$ cat src/rtl/comparator_bist_sefunmi_pkg.sv
// comparator_pkg_sefunmi: shared constants and FSM encoding for the comparator BIST.
package comparator_pkg_sefunmi;

    localparam int DEF_WIDTH = 3;

    localparam int FLAG_GT = 5;
    localparam int FLAG_GE = 4;
    localparam int FLAG_LT = 3;
    localparam int FLAG_LE = 2;
    localparam int FLAG_EQ = 1;
    localparam int FLAG_NE = 0;

    typedef enum logic [2:0] {IDLE, DRIVE, WAIT, CHECK, DONE} stateT;

endpackage

$ cat src/rtl/comparator_bist_sefunmi_if.sv
// comparator_bist_sefunmi_if: operand/flag bus between the BIST (master) and the comparator (slave).
interface comparator_bist_sefunmi_if
    import comparator_pkg_sefunmi::*;
#(
    parameter int WIDTH = DEF_WIDTH
);
    logic [WIDTH-1:0] valA;
    logic [WIDTH-1:0] valB;
    logic [5:0]       flags;

    modport master (output valA, output valB, input flags);
    modport slave  (input valA, input valB, output flags);
endinterface

$ cat src/rtl/comparator_golden_sefunmi.sv
// comparator_golden_sefunmi: combinational unsigned reference comparator.
module comparator_golden_sefunmi
    import comparator_pkg_sefunmi::*;
#(
    parameter int WIDTH = DEF_WIDTH
) (
    input  logic [WIDTH-1:0] a,
    input  logic [WIDTH-1:0] b,
    output logic [5:0]       flags
);
    always_comb begin
        flags          = '0;
        flags[FLAG_GT] = a > b;
        flags[FLAG_GE] = a >= b;
        flags[FLAG_LT] = a < b;
        flags[FLAG_LE] = a <= b;
        flags[FLAG_EQ] = a == b;
        flags[FLAG_NE] = a != b;
    end
endmodule

$ cat src/rtl/comparator_bist_sefunmi.sv
// comparator_bist_sefunmi: sweeps every operand pair through the comparator and
// checks the returned flags against the golden model.
module comparator_bist_sefunmi
    import comparator_pkg_sefunmi::*;
#(
    parameter int WIDTH  = DEF_WIDTH,
    parameter int SETTLE = 1
) (
    input  logic                   clk,
    input  logic                   rst_n,
    input  logic                   start,
    comparator_bist_sefunmi_if.master bus,
    output logic                   busy,
    output logic                   done,
    output logic                   pass,
    output logic [2*WIDTH:0]       err_count,
    output logic [WIDTH-1:0]       fail_a,
    output logic [WIDTH-1:0]       fail_b
);
    localparam logic [3:0] settleLast = 4'(SETTLE == 0 ? 0 : SETTLE - 1);

    stateT            stateQ, stateD;
    logic [3:0]       settleCnt;
    logic             failSeen;
    logic [5:0]       expFlags;
    logic             launch, lastVec, mismatch;
    logic [2*WIDTH:0] errNext;

    comparator_golden_sefunmi #(.WIDTH(WIDTH)) golden (
        .a     (bus.valA),
        .b     (bus.valB),
        .flags (expFlags)
    );

    assign launch   = (stateQ == IDLE || stateQ == DONE) && start;
    assign lastVec  = &{bus.valA, bus.valB};
    assign mismatch = stateQ == CHECK && bus.flags != expFlags;
    assign errNext  = err_count + (2*WIDTH+1)'(mismatch);

    always_comb begin
        stateD = stateQ;
        unique case (stateQ)
            IDLE, DONE: stateD = start ? DRIVE : stateQ;
            DRIVE:      stateD = SETTLE == 0 ? CHECK : WAIT;
            WAIT:       stateD = settleCnt == settleLast ? CHECK : WAIT;
            CHECK:      stateD = lastVec ? DONE : DRIVE;
            default:    stateD = IDLE;
        endcase
    end

    always_ff @(posedge clk or negedge rst_n) begin
        if (!rst_n) begin
            stateQ    <= IDLE;
            bus.valA  <= '0;
            bus.valB  <= '0;
            busy      <= 1'b0;
            done      <= 1'b0;
            pass      <= 1'b0;
            err_count <= '0;
            fail_a    <= '0;
            fail_b    <= '0;
            failSeen  <= 1'b0;
            settleCnt <= '0;
        end else begin
            stateQ    <= stateD;
            busy      <= stateD inside {DRIVE, WAIT, CHECK};
            done      <= stateD == DONE;
            pass      <= stateD == DONE && errNext == '0;
            settleCnt <= stateQ == WAIT ? settleCnt + 4'd1 : 4'd0;
            if (launch) begin
                bus.valA  <= '0;
                bus.valB  <= '0;
                err_count <= '0;
                fail_a    <= '0;
                fail_b    <= '0;
                failSeen  <= 1'b0;
            end else if (stateQ == CHECK) begin
                err_count <= errNext;
                if (mismatch && !failSeen) begin
                    fail_a   <= bus.valA;
                    fail_b   <= bus.valB;
                    failSeen <= 1'b1;
                end
                // valB is the inner loop, so a single increment of the pair walks the sweep
                if (!lastVec)
                    {bus.valA, bus.valB} <= {bus.valA, bus.valB} + (2*WIDTH)'(1);
            end
        end
    end
endmodule

$ cat src/flat_wrapper.sv
// flat-port wrapper written by rule: the top's interface ports become plain ports
module comparator_bist_sefunmi_flat import comparator_pkg_sefunmi::*;
#(
    parameter int WIDTH  = DEF_WIDTH,
    parameter int SETTLE = 1
)
  (clk, rst_n, start, busy, done, pass, err_count, fail_a, fail_b, bus_valA, bus_valB, bus_flags);
  comparator_bist_sefunmi_if #(.WIDTH(WIDTH)) bus_i ();
  input  logic clk;
  input  logic rst_n;
  input  logic start;
  output logic busy;
  output logic done;
  output logic pass;
  output logic [2*WIDTH:0] err_count;
  output logic [WIDTH-1:0] fail_a;
  output logic [WIDTH-1:0] fail_b;
  output wire logic [$bits(bus_i.valA)-1:0] bus_valA;
  output wire logic [$bits(bus_i.valB)-1:0] bus_valB;
  input wire logic [$bits(bus_i.flags)-1:0] bus_flags;
  assign bus_valA = bus_i.valA;
  assign bus_valB = bus_i.valB;
  assign bus_i.flags = bus_flags;
  comparator_bist_sefunmi #(.WIDTH(WIDTH), .SETTLE(SETTLE)) u_core (.clk(clk), .rst_n(rst_n), .start(start), .bus(bus_i), .busy(busy), .done(done), .pass(pass), .err_count(err_count), .fail_a(fail_a), .fail_b(fail_b));
endmodule
$ cat config.mk
export PLATFORM = ihp-sg13g2
export DESIGN_NAME = comparator_bist_sefunmi_flat
export DESIGN_NICKNAME = d
export VERILOG_FILES = /design/src/rtl/comparator_bist_sefunmi_pkg.sv /design/src/rtl/comparator_bist_sefunmi_if.sv /design/src/rtl/comparator_golden_sefunmi.sv /design/src/rtl/comparator_bist_sefunmi.sv /design/src/flat_wrapper.sv
export SDC_FILE = /design/constraint.sdc
export NUM_CORES = 1
export LEC_CHECK = 0
export BUFFER_PORTS_ARGS = -buffer_cell sg13g2_buf_2
export CORE_ASPECT_RATIO = 1.5
export CORE_MARGIN = 25
export CORE_UTILIZATION = 39
export CTS_BUF_LIST = sg13g2_buf_4 sg13g2_buf_8 sg13g2_buf_16
export CTS_CLUSTER_DIAMETER = 60
export DETAILED_ROUTE_END_ITERATION = 16
export PLACE_DENSITY = 0.7
export SLEW_MARGIN = 20
export SYNTH_ARGS = -nofsm -noshare
export SYNTH_HDL_FRONTEND = slang
export SYNTH_HIERARCHICAL = 1
export SYNTH_SLANG_ARGS = --single-unit
$ cat constraint.sdc
create_clock -name clk -period 3.2 [get_ports clk]
set_input_delay 0.48 -clock clk [delete_from_list [all_inputs] [get_ports clk]]
set_output_delay 0.48 -clock clk [all_outputs]
set_load 0.05 [all_outputs]
==> results of run 1 <==
==> worst reg2reg max path, stage delays in order, from the launching register on <==
cell and delay (ns):
dfrbpq_1 0.20, buf_1 0.13, nand2b_2 0.15, a221oi_1 0.19, or3_1 0.14, xnor2_1 0.09, nand4_1 0.13, o21ai_1 0.38
mux2_1 0.24
==> registers in the layout (all words and copies together) (netlist names) <==
name and cells:
u_core/err_count 7, u_core/settleCnt 4, u_core/bus.valA 3, u_core/bus.valB 3, u_core/fail_a 3, u_core/fail_b 3, u_core/stateQ 2, u_core/busy 1
u_core/done 1, u_core/failSeen 1, u_core/pass 1
==> final timing paths <==
check | startpoint | end | cells after the start
setup / recovery | u_core/bus.valB[0] | u_core/fail_b[1] | 8
hold / removal | u_core/failSeen | u_core/failSeen | 2
setup reg to reg | u_core/bus.valB[0] | u_core/fail_b[1] | 8
hold reg to reg | u_core/failSeen | u_core/failSeen | 2
max in group asynchronous | rst_n | u_core/err_count[0] | 3
min in group asynchronous | rst_n | u_core/fail_a[2] | 1
==> final cells by class <==
type	instances	area (sq um)	share of cell area, %
clock inverters	3	16.3	0.476
inverters	14	76.2	2.22
clock buffers	9	131	3.81
multi-input cells	128	1400	41.0
repair buffers	45	381	11.1
flip-flops and latches	29	1420	41.4
==> per-stage QoR <==
step / worst slack (ns) / total power (W)
3_5_place_dp: 1.45 / 0.00122
5_1_grt: 1.25 / 0.00149
3_3_place_gp: 1.50 / 0.00121
4_1_cts: 1.45 / 0.00141
6_report: 1.42 / 0.00140
2_1_floorplan: 1.57 / 0.00110
==> placed cells by master, fill, tap and decap left out, types with 3 or more instances in the layout <==
cell and instances:
a21oi_1 5, a221oi_1 3, a22oi_1 10, and2_1 10, buf_1 15, buf_2 30, buf_4 9, dfrbpq_1 29
inv_1 17, mux2_1 11, nand2_1 7, nand3_1 5, nand4_1 4, nor2_1 14, nor2b_1 5, nor3_1 9
o21ai_1 12, or3_1 6, xnor2_1 8, xor2_1 4
==> power by group <==
| part | internal, W | total (W) | switching [W] |
|---|---|---|---|
| sequential | 0.000619 | 0.000674 | 0.0000548 |
| clock | 0.000105 | 0.000190 | 0.0000844 |
| combinational | 0.000199 | 0.000537 | 0.000338 |
==> routing by layer <==
| metal | share of wire [%] | global-route usage, % | wire, um | up-vias |
|---|---|---|---|---|
| Metal1 | - | - | - | 749 |
| Metal2 | 58 | 13.2 | 3390 | 629 |
| Metal5 | 0 | 0 | 0 | - |
| Metal4 | 4.5 | 0 | 265 | 0 |
| Metal3 | 37 | 5.94 | 2180 | 37 |
==> kinds of logic after synthesis <==
group                     after synthesis  synth area share, %
xor gates and xnor gates               12                 5.84
muxes                                  11                 6.69
AOI/OAI and AO/OA                      32                 11.1
and+or+nand+nor                        73                 23.4
DFF                                    29                 47.6
buffers and inverters                  21                 5.35
==> impl_results.md, run 1 <==
- Clock Path Buffers: 2
- Hold-fix buffers, CTS: 0
- Pins Over Slew Limit: 0
- Hold Fails Final Rpt: 0
- IO buf count: 30
- Via density: 6.21
- GP Congestion: 0.512
- Worst-Skew Late Latency: 0.22 ns
- Final worst-path cycle share: 55.5%
- DRT iter0 DRCs: 95
- Vias: 1415
- CP Buf/Inv Count: 1
- Die H: 157 um
- Syn_nets: 187
- CP max FO: 6
- Max-cap check violation count: 0
- Synth cell count leaders: dfrbpq_1, inv_1, nor2_1, o21ai_1, mux2_1
- CTS root buf: buf_4
- Worst Setup End Kind: flop
- Post-Route Skew: 0.00550 ns
- CTS tree: built
- Most common cell in the synthesized netlist: dfrbpq_1
- Unique masters post-synth: 30
- Static Leak: 249 nW
- Avg WL per Cell: 25.6 um
- Syn_area_per_cell: 16.8 sq um
- WS Path Type: reg2reg
- Global-route wire length before repair: 9140 um
- Die area: 19100 sq um
- VDD IR-drop max: 4.07 mV
- First-pass iteration count of the detailed router: 4
- Post-synth top area share: 47.6%
- RSZ-0062 raised after global routing: no
- Clock slew at reported path FFs: 0.04 ns
- Worst path cell trace: buf_1 -> nand2b_2 -> a221oi_1 -> or3_1 -> xnor2_1 -> nand4_1 -> o21ai_1 -> mux2_1
- Slew of the pin with the lowest slew margin: 0.414 ns
- Final Cell Area: 3430 sq um
- Max-fanout violation count: 0
- Final setup vio count: 0
- Die width: 121 um
- Minimum clock period: 1.78 ns
- Worst Path Arrival: 1.87 ns
- R2r setup slk: 1.42 ns
- Seq/Total Area, Yosys: 47.6%
- Grt ovf: 0
- Final wirelength: 5840 um
- Core Region: 7200 sq um
- I/O pins: 31
- PD cells: 409 nW/um^2
- Final core occ: 47.6%
- Routed Antenna Nets: 0
- Synth area leader: dfrbpq_1
- DP HPWL: 4600 um
- Synthesized area: 2980 sq um
- Post-DP Area: 3280 sq um
- # DRC: 0
- H-tree levels: 3
- Mapped Cells: 178
- Final net count: 236
- Initial Util: 41.4%
- Gr usage total: 4.58%
- Clock sinks: 29
- Worst-path cell with the longest stage delay: o21ai_1
- Post-cts resize count: 0
- CP startpoint kind: flop
- WHS: 0.302 ns
- Antenna cells: 0
- Well tap count: 0
- Worst EP required: 3.30 ns
- Crit-path leading delay family: compound AO/OA/AOI/OAI gates
- Worst Hold Class: reg2reg
- FP Rows: 27
- Maximum number of pins on one net before global-route repair: 9
- Vias in the first global route: 1382
- CP peak stage delay: 0.38 ns
- CTS Buf Count: 9
- Synth warn: 5
- Headroom to the max-slew limit: 83.5%
- #FFs+latches synth: 29
- Layout area overhead: 14.9%
- Share of cells above drive strength 1: 18.4%
- Finished Layout Cells: 228
- Fillers: 445
- Main flop type after synthesis: dfrbpq_1
- Fmax: 0.563 GHz
- Number of post-CTS setup repair buffers: 0
- Antenna violations before repair: 0
- Setup tns final: 0 ns
- Outcome: completed
- Placed cells: 216
- Synth area leaders: dfrbpq_1, mux2_1, xnor2_1, o21ai_1, a22oi_1
Power figures use the tool's default switching activity.
==> inputs of run 2 (changes only) <==
- ABC_AREA: default -> 1
- PLACE_DENSITY: 0.7 -> 0.73
- clock period: 3.2 -> 1.58 ns (I/O delays scaled with it)
==> run 2 against run 1 <==
The flow now finishes with violations (negative setup slack). Register-to-register slack worse by 1.4 ns. Wire length fell by 13%. Setup slack worse by 1.4 ns. Global-route usage shrank 0.46 points. Power is 110% higher. Final area is 4.1% lower. Synthesized cell count stayed put. Final cell count grew 3.5%. Maximum frequency is 11% higher. Clock skew decreased by 0.0011 ns. Clock power up 110%. Critical endpoint is now u_core/pass. Largest cell class unchanged. Largest power group unchanged.
==> impl_results.md, run 2 <==
- Max-cap check violation count: 0 (unchanged)
- CP endpoint: u_core/pass
- Biggest register: u_core/err_count
- Fillers: 411 (-7.6%)
- Synth warn: 5 (unchanged)
- FF-to-FF End: u_core/pass
- Sw power: 0.00104 W (+120%)
- Unique masters post-synth: 22 (-27%)
- CTS tree: built
- Vias in the first global route: 1235 (-11%)
- Die width: 118 um (-2.8%)
- Post-DP Area: 3050 sq um (-7.1%)
- Post-Route Skew: 0.00439 ns (-0.00111 ns)
- Dpl ws: 0.0153 ns (-1.44 ns)
- Core Region: 6600 sq um (-8.3%)
- IO buf count: 30 (unchanged)
- Antenna cells: 0 (unchanged)
- Worst-Skew Late Latency: 0.22 ns (about the same)
- Worst path depth: 16 (+8)
- Most common cell after layout, fill and taps aside: inv_1
- Most common cell in the synthesized netlist: dfrbpq_1
- Post-synth top area share: 52.4% (+4.8 points)
- Seq/Total Area, Yosys: 52.4% (+4.8 points)
- R2r setup slk: -0.02 ns (-1.45 ns)
- CP peak stage delay: 0.20 ns (-0.18 ns)
- Antenna violations before repair: 0 (unchanged)
- Main flop type after synthesis: dfrbpq_1
- Reg2Reg Depth: 16 (+8)
- Top Registers: u_core/err_count x7, u_core/settleCnt x4
- Worst EP required: 1.68 ns (-1.62 ns)
- Well tap count: 0 (unchanged)
- Fmax: 0.625 GHz (+11%)
- Worst Setup SP: u_core/bus.valA[0]
- Failing checks: negative setup slack
- Routed Antenna Nets: 0 (unchanged)
- Hold-fix buffers, CTS: 0 (unchanged)
- Clock sinks: 29 (unchanged)
- Global-route wire length before repair: 7880 um (-14%)
- Avg WL per Cell: 21.5 um (-16%)
- PD cells: 894 nW/um^2 (+120%)
- Seq pwr share: 48.4% (+0.3 points)
- Switching share of total power: 35.5% (+1.4 points)
- CP Buf/Inv Count: 2 (+1)
- DP HPWL: 4000 um (-13%)
- Metal4 WL: 86 um (-68%)
- Gate power share: 38.0% (-0.3 points)
- Clock slew at reported path FFs: 0.04 ns (about the same)
- DRT Metal2 WL: 3050 um (-10%)
- Clock Path Buffers: 2 (unchanged)
- I/O pins: 31 (unchanged)
- CTS root buf: buf_4
- Headroom to the max-slew limit: 91.3% (+7.8 points)
- #FFs+latches synth: 29 (unchanged)
- Max reg flops: 7 (unchanged)
- Worst path most repeated cell: nand2_2
- Clk pwr share: 13.6% (about the same)
- Grt ovf: 0 (unchanged)
- Worst setup slack after layout: -0.0204 ns (-1.45 ns)
- Synth cell count leaders: dfrbpq_1, inv_1, nand2_1, nor2_1
- Initial Util: 41.0% (-0.43 points)
- # DRC: 0 (unchanged)
- Final core occ: 49.8% (+2.2 points)
- Worst Setup End Kind: flop
- Crit-path leading delay family: simple AND/OR/NAND/NOR gates
- Worst-path cell with the longest stage delay: dfrbpq_2
- Syn_area_per_cell: 15.2 sq um (-9.2%)
- Die area: 18000 sq um (-5.9%)
- Synth area leader: dfrbpq_1
- Outcome: complete, but fails checks
- Hold Fails Final Rpt: 0 (unchanged)
- Final Cell Area: 3290 sq um (-4.1%)
- Synthesized area: 2710 sq um (-9.2%)
- Commonest non-fill, non-tap cells in the layout: inv_1, buf_2, dfrbpq_1
- Setup tns final: -0.0204 ns (-0.0204 ns)
- Minimum clock period: 1.60 ns (-0.175 ns)
- CTS Buf Count: 9 (unchanged)
- FP Rows: 26 (-3.7%)
- Worst Hold Class: in2reg
- RSZ-0062 raised after global routing: yes
- CP max FO: 4 (-2)
- Layout area overhead: 21.4%
- Die H: 152 um (-3.2%)
- Synth area leaders: dfrbpq_1, nand2_1, inv_1, nor2_1, nand2_2
- WS Path Type: reg2reg
- CP startpoint kind: flop
- GP Congestion: 0.496 (-3.1%)
- VDD IR-drop max: 5.57 mV (+37%)
- First-pass iteration count of the detailed router: 4 (unchanged)
- Gr usage total: 4.12% (-0.46 points)
- Slew of the pin with the lowest slew margin: 0.217 ns (-0.197 ns)
- Vias: 1299 (-8.2%)
- Worst Path Arrival: 1.70 ns (-0.17 ns)
- WHS: 0.254 ns (-0.0476 ns)
- Mapped Cells: 178 (unchanged)
- Final worst-path cycle share: 101% (+46 points)
- R2R Path Start: u_core/bus.valA[0]
- DRT iter0 DRCs: 63 (-34%)
- Final net count: 242 (+2.5%)
- Worst path cell trace: inv_1 -> nand2_2 -> nand2_2 -> nor2_2 -> nand2_2 -> nand2_2 -> xnor2_1 -> nand2_2 -> nor2_2 -> nand2_2 -> nand4_1 -> buf_4 -> nor3_2 -> nand4_1 -> nand2_2 -> nor2b_2
- Max-fanout violation count: 0 (unchanged)
- H-tree levels: 3 (unchanged)
- Pins Over Slew Limit: 0 (unchanged)
- Via density: 5.50 (-11%)
- P_int: 0.00190 W (+110%)
- Syn_nets: 187 (unchanged)
- Final wirelength: 5080 um (-13%)
- Metal3 routed WL: 1920 um (-12%)
- Static Leak: 220 nW (-12%)
- Final setup vio count: 1 (+1)
- Maximum number of pins on one net before global-route repair: 9 (unchanged)
- Share of cells above drive strength 1: 33.9% (+15 points)
==> run 2: cell types whose count changed after synthesis, moves of 4 or more <==
cell,previous run,this run
inv_1,14,28
a22oi_1,10,0
nand2_2,0,11
nor2_1,14,20
mux2_1,11,0
nor2_2,0,6
or3_1,6,0
nand2_1,7,26
nor2b_1,5,0
and2_1,10,2
nor3_1,9,5
==> run 2: tightest hold or removal path, stage by stage <==
cell,delay (ns)
buf_2,0.06
nor3_1,0.04
a21oi_1,0.07
inv_1,0.04
==> run 2: repair_timing <==
action / 4_1_cts / 5_1_grt
pin swaps: 0 / 7
resized for setup: 0 / 9
setup buffers: 1 / 6
endpoints found under the setup margin: 1 / 10
==> run 2: worst min-delay path by stage <==
stage	from	end	slack [ns]	depth (start not counted)
floorplan	u_core/settleCnt[0]	u_core/settleCnt[0]	0.25	1
global placement	u_core/settleCnt[0]	u_core/settleCnt[0]	0.26	1
detailed placement	u_core/settleCnt[0]	u_core/settleCnt[0]	0.26	1
CTS	start	u_core/done	0.25	4
global route	start	u_core/done	0.26	4
finish	start	u_core/done	0.25	4
==> run 2: metal layers <==
| metal | track usage [%] | share of wire (%) |
|---|---|---|
| Metal3 | 5.46 | 38 |
| Metal5 | 0 | 0.28 |
| Metal2 | 11.7 | 60 |
| Metal4 | 0 | 1.7 |
==> run 2: cell type report <==
cell class,instances,area [sq um],share of cell area (%)
timing repair buffer,44,383,11.6
sequential,29,1430,43.5
clock inverter,5,27.2,0.827
inverter,32,185,5.63
clock buffer,9,131,3.97
multi-input combinational,117,1130,34.4
==> run 2: power groups by stage <==
stage,logic [W],clock network [W],registers [W]
2_1_floorplan,0.000536,0,0.00167
3_3_place_gp,0.00105,0,0.00143
3_5_place_dp,0.00107,0,0.00143
4_1_cts,0.00107,0.000406,0.00142
5_1_grt,0.00122,0.000440,0.00145
6_report,0.00112,0.000400,0.00142
==> run 2: per-stage QoR <==
step | cells | power, W
6_report | 236 | 0.00294
5_1_grt | 236 | 0.00311
4_1_cts | 230 | 0.00290
3_5_place_dp | 216 | 0.00250
3_3_place_gp | 216 | 0.00248
2_1_floorplan | 178 | 0.00220
==> run 2: cell families (layout without fill, tap and decap cells) <==
kind of cell / count (synthesis) / in the layout / synth area share (%)
simple gates: 86 / 86 / 28.0
buf+inv: 32 / 90 / 6.83
flops: 29 / 29 / 52.4
compound gates: 21 / 21 / 7.37
xor+xnor: 10 / 10 / 5.36
==> inputs of run 3 (changes only) <==
- CORE_ASPECT_RATIO: 1.5 -> 0.6
==> run 3 against run 2 <==
The run now ends clean. Wire length rose by 7.5%. Register-to-register slack improved by 0.03 ns. Clock power rose by 4%. Largest cell class unchanged.
==> impl_results.md, run 3 (same netlist as run 2, synthesis figures left out) <==
- RSZ-0062 raised after global routing: yes
- Vias in the first global route: 1328 (+7.5%)
- Worst Setup SP: u_core/bus.valA[1]
- Grt ovf: 0 (unchanged)
- Hold Fails Final Rpt: 0 (unchanged)
- Top Registers: u_core/err_count x7, u_core/settleCnt x4
- H-tree levels: 3 (unchanged)
- Fillers: 397 (-3.4%)
- Placed cells: 217 (+0.46%)
- Clock slew at reported path FFs: 0.04 ns (about the same)
- Avg WL per Cell: 22.7 um (+5.3%)
- Worst Setup End Kind: flop
- Worst-Skew Late Latency: 0.22 ns (about the same)
- Vias: 1278 (-1.6%)
- FP Rows: 16 (-38%)
- Final setup vio count: 0 (-1)
- CP endpoint: u_core/pass
- Max-cap check violation count: 0 (unchanged)
- Clock Path Buffers: 2 (unchanged)
- Final Cell Area: 3310 sq um (+0.61%)
- Antenna violations before repair: 0 (unchanged)
- Most common cell after layout, fill and taps aside: inv_1
- Initial Util: 41.8% (+0.83 points)
- # DRC: 0 (unchanged)
- Antenna cells: 0 (unchanged)
- VDD IR-drop max: 17.1 mV (+210%)
- Final wirelength: 5460 um (+7.5%)
- Outcome: completed
- Static Leak: 212 nW (-3.5%)
- Slew of the pin with the lowest slew margin: 0.227 ns (+0.0103 ns)
- Via density: 5.30 (-3.7%)
- CTS tree: built
- CP max FO: 4 (unchanged)
- Core Region: 6470 sq um (-2.0%)
- IO buf count: 30 (unchanged)
- Final net count: 245 (+1.2%)
- CP startpoint kind: flop
- Die H: 115 um (-25%)
- Layout area overhead: 22.2%
- Hold-fix buffers, CTS: 0 (unchanged)
- DRT iter0 DRCs: 70 (+11%)
- DP HPWL: 4140 um (+3.6%)
- Share of cells above drive strength 1: 32.4% (-1.5 points)
- Headroom to the max-slew limit: 90.9% (-0.41 points)
- Maximum number of pins on one net before global-route repair: 9 (unchanged)
- Max-fanout violation count: 0 (unchanged)
- R2r setup slk: 0.01 ns (+0.03 ns)
- FF-to-FF End: u_core/pass
- Design Power: 0.00296 W (+0.83%)
- Pins Over Slew Limit: 0 (unchanged)
- Biggest register: u_core/err_count
- Clock sinks: 29 (unchanged)
- R2R Path Start: u_core/bus.valA[1]
- I/O pins: 31 (unchanged)
- WS Path Type: reg2reg
- Well tap count: 0 (unchanged)
- Worst Hold Class: in2async
- CTS root buf: buf_4
- Minimum clock period: 1.57 ns (-0.0348 ns)
- Worst Path Arrival: 1.67 ns (-0.03 ns)
- Max reg flops: 7 (unchanged)
- Commonest non-fill, non-tap cells in the layout: inv_1, buf_2, nand2_1
- Worst setup slack after layout: 0.0144 ns (+0.0348 ns)
- Gr usage total: 4.32% (+0.20 points)
- Worst EP required: 1.68 ns (about the same)
- Die area: 18100 sq um (+0.56%)
- Routed Antenna Nets: 0 (unchanged)
- Final worst-path cycle share: 99.1% (-2.2 points)
- First-pass iteration count of the detailed router: 4 (unchanged)
- CTS Buf Count: 9 (unchanged)
- Dpl ws: 0.0243 ns (+0.00896 ns)
- Fmax: 0.639 GHz (+2.2%)
- PD cells: 896 nW/um^2 (+0.22%)
- Finished Layout Cells: 241 (+2.1%)
- WHS: 0.266 ns (+0.0114 ns)
- Reg2Reg Depth: 16 (unchanged)
- Die width: 158 um (+33%)
- GP Congestion: 0.459 (-7.4%)
- Post-Route Skew: 0.00860 ns (+0.00421 ns)
- Post-DP Area: 3060 sq um (+0.30%)
- Global-route wire length before repair: 8260 um (+4.9%)
run 3: worst min path at each step:
stage / start / to / slack (ns)
finish: rst_n / u_core/err_count[5] / 0.27
global route: rst_n / u_core/err_count[5] / 0.26
CTS: rst_n / u_core/err_count[5] / 0.26
detailed placement: u_core/settleCnt[0] / u_core/settleCnt[0] / 0.27
global placement: u_core/settleCnt[0] / u_core/settleCnt[0] / 0.26
floorplan: u_core/settleCnt[0] / u_core/settleCnt[0] / 0.25
run 3: worst max-delay path: stages, from the launching register on:
cell      delay, ns
dfrbpq_2       0.21
inv_4          0.03
nand2_2        0.03
nand2_2        0.10
nand2_2        0.06
nand2_2        0.07
nor2_2         0.07
xor2_1         0.10
nor2_1         0.05
nand2_2        0.04
nand4_1        0.08
buf_2          0.11
nor3_2         0.16
nand2_1        0.09
xor2_1         0.12
nand2_1        0.08
nor2b_2        0.04
run 3: repair_timing:
| item | 4_1_cts | 5_1_grt |
|---|---|---|
| resized for setup | 0 | 7 |
| setup endpoints to repair | 0 | 5 |
| endpoints found under the hold margin | 0 | 0 |
| setup buffers | 0 | 8 |
run 3: final cells by class:
type	count	area [sq um]	area share (%)
Inverter	32	185	5.59
Multi-Input combinational cell	117	1120	34.0
Clock buffer	9	131	3.95
Timing Repair Buffer	47	399	12.1
Sequential cell	29	1430	43.3
Clock inverter	7	38.1	1.15
run 3: per-stage QoR:
stage | TNS [ns] | util (%)
2_1_floorplan | 0 | -
3_3_place_gp | 0 | 47.3
3_5_place_dp | 0 | 47.3
4_1_cts | 0 | 49.9
5_1_grt | -0.342 | 51.1
6_report | 0 | 51.1
run 3: power breakdown:
group | switching, W | internal [W]
clock | 0.000194 | 0.000221
sequential | 0.000108 | 0.00131
combinational | 0.000753 | 0.000376
run 3: per-layer routing:
| layer | vias to the layer above | wire length [um] | part of all wire, % | global-route usage (%) |
|---|---|---|---|---|
| Metal5 | - | 0 | 0 | 0 |
| Metal4 | 0 | 86 | 1.6 | 0.182 |
| Metal3 | 18 | 2600 | 48 | 7.79 |
| Metal2 | 563 | 2780 | 51 | 9.51 |
| Metal1 | 697 | - | - | - |
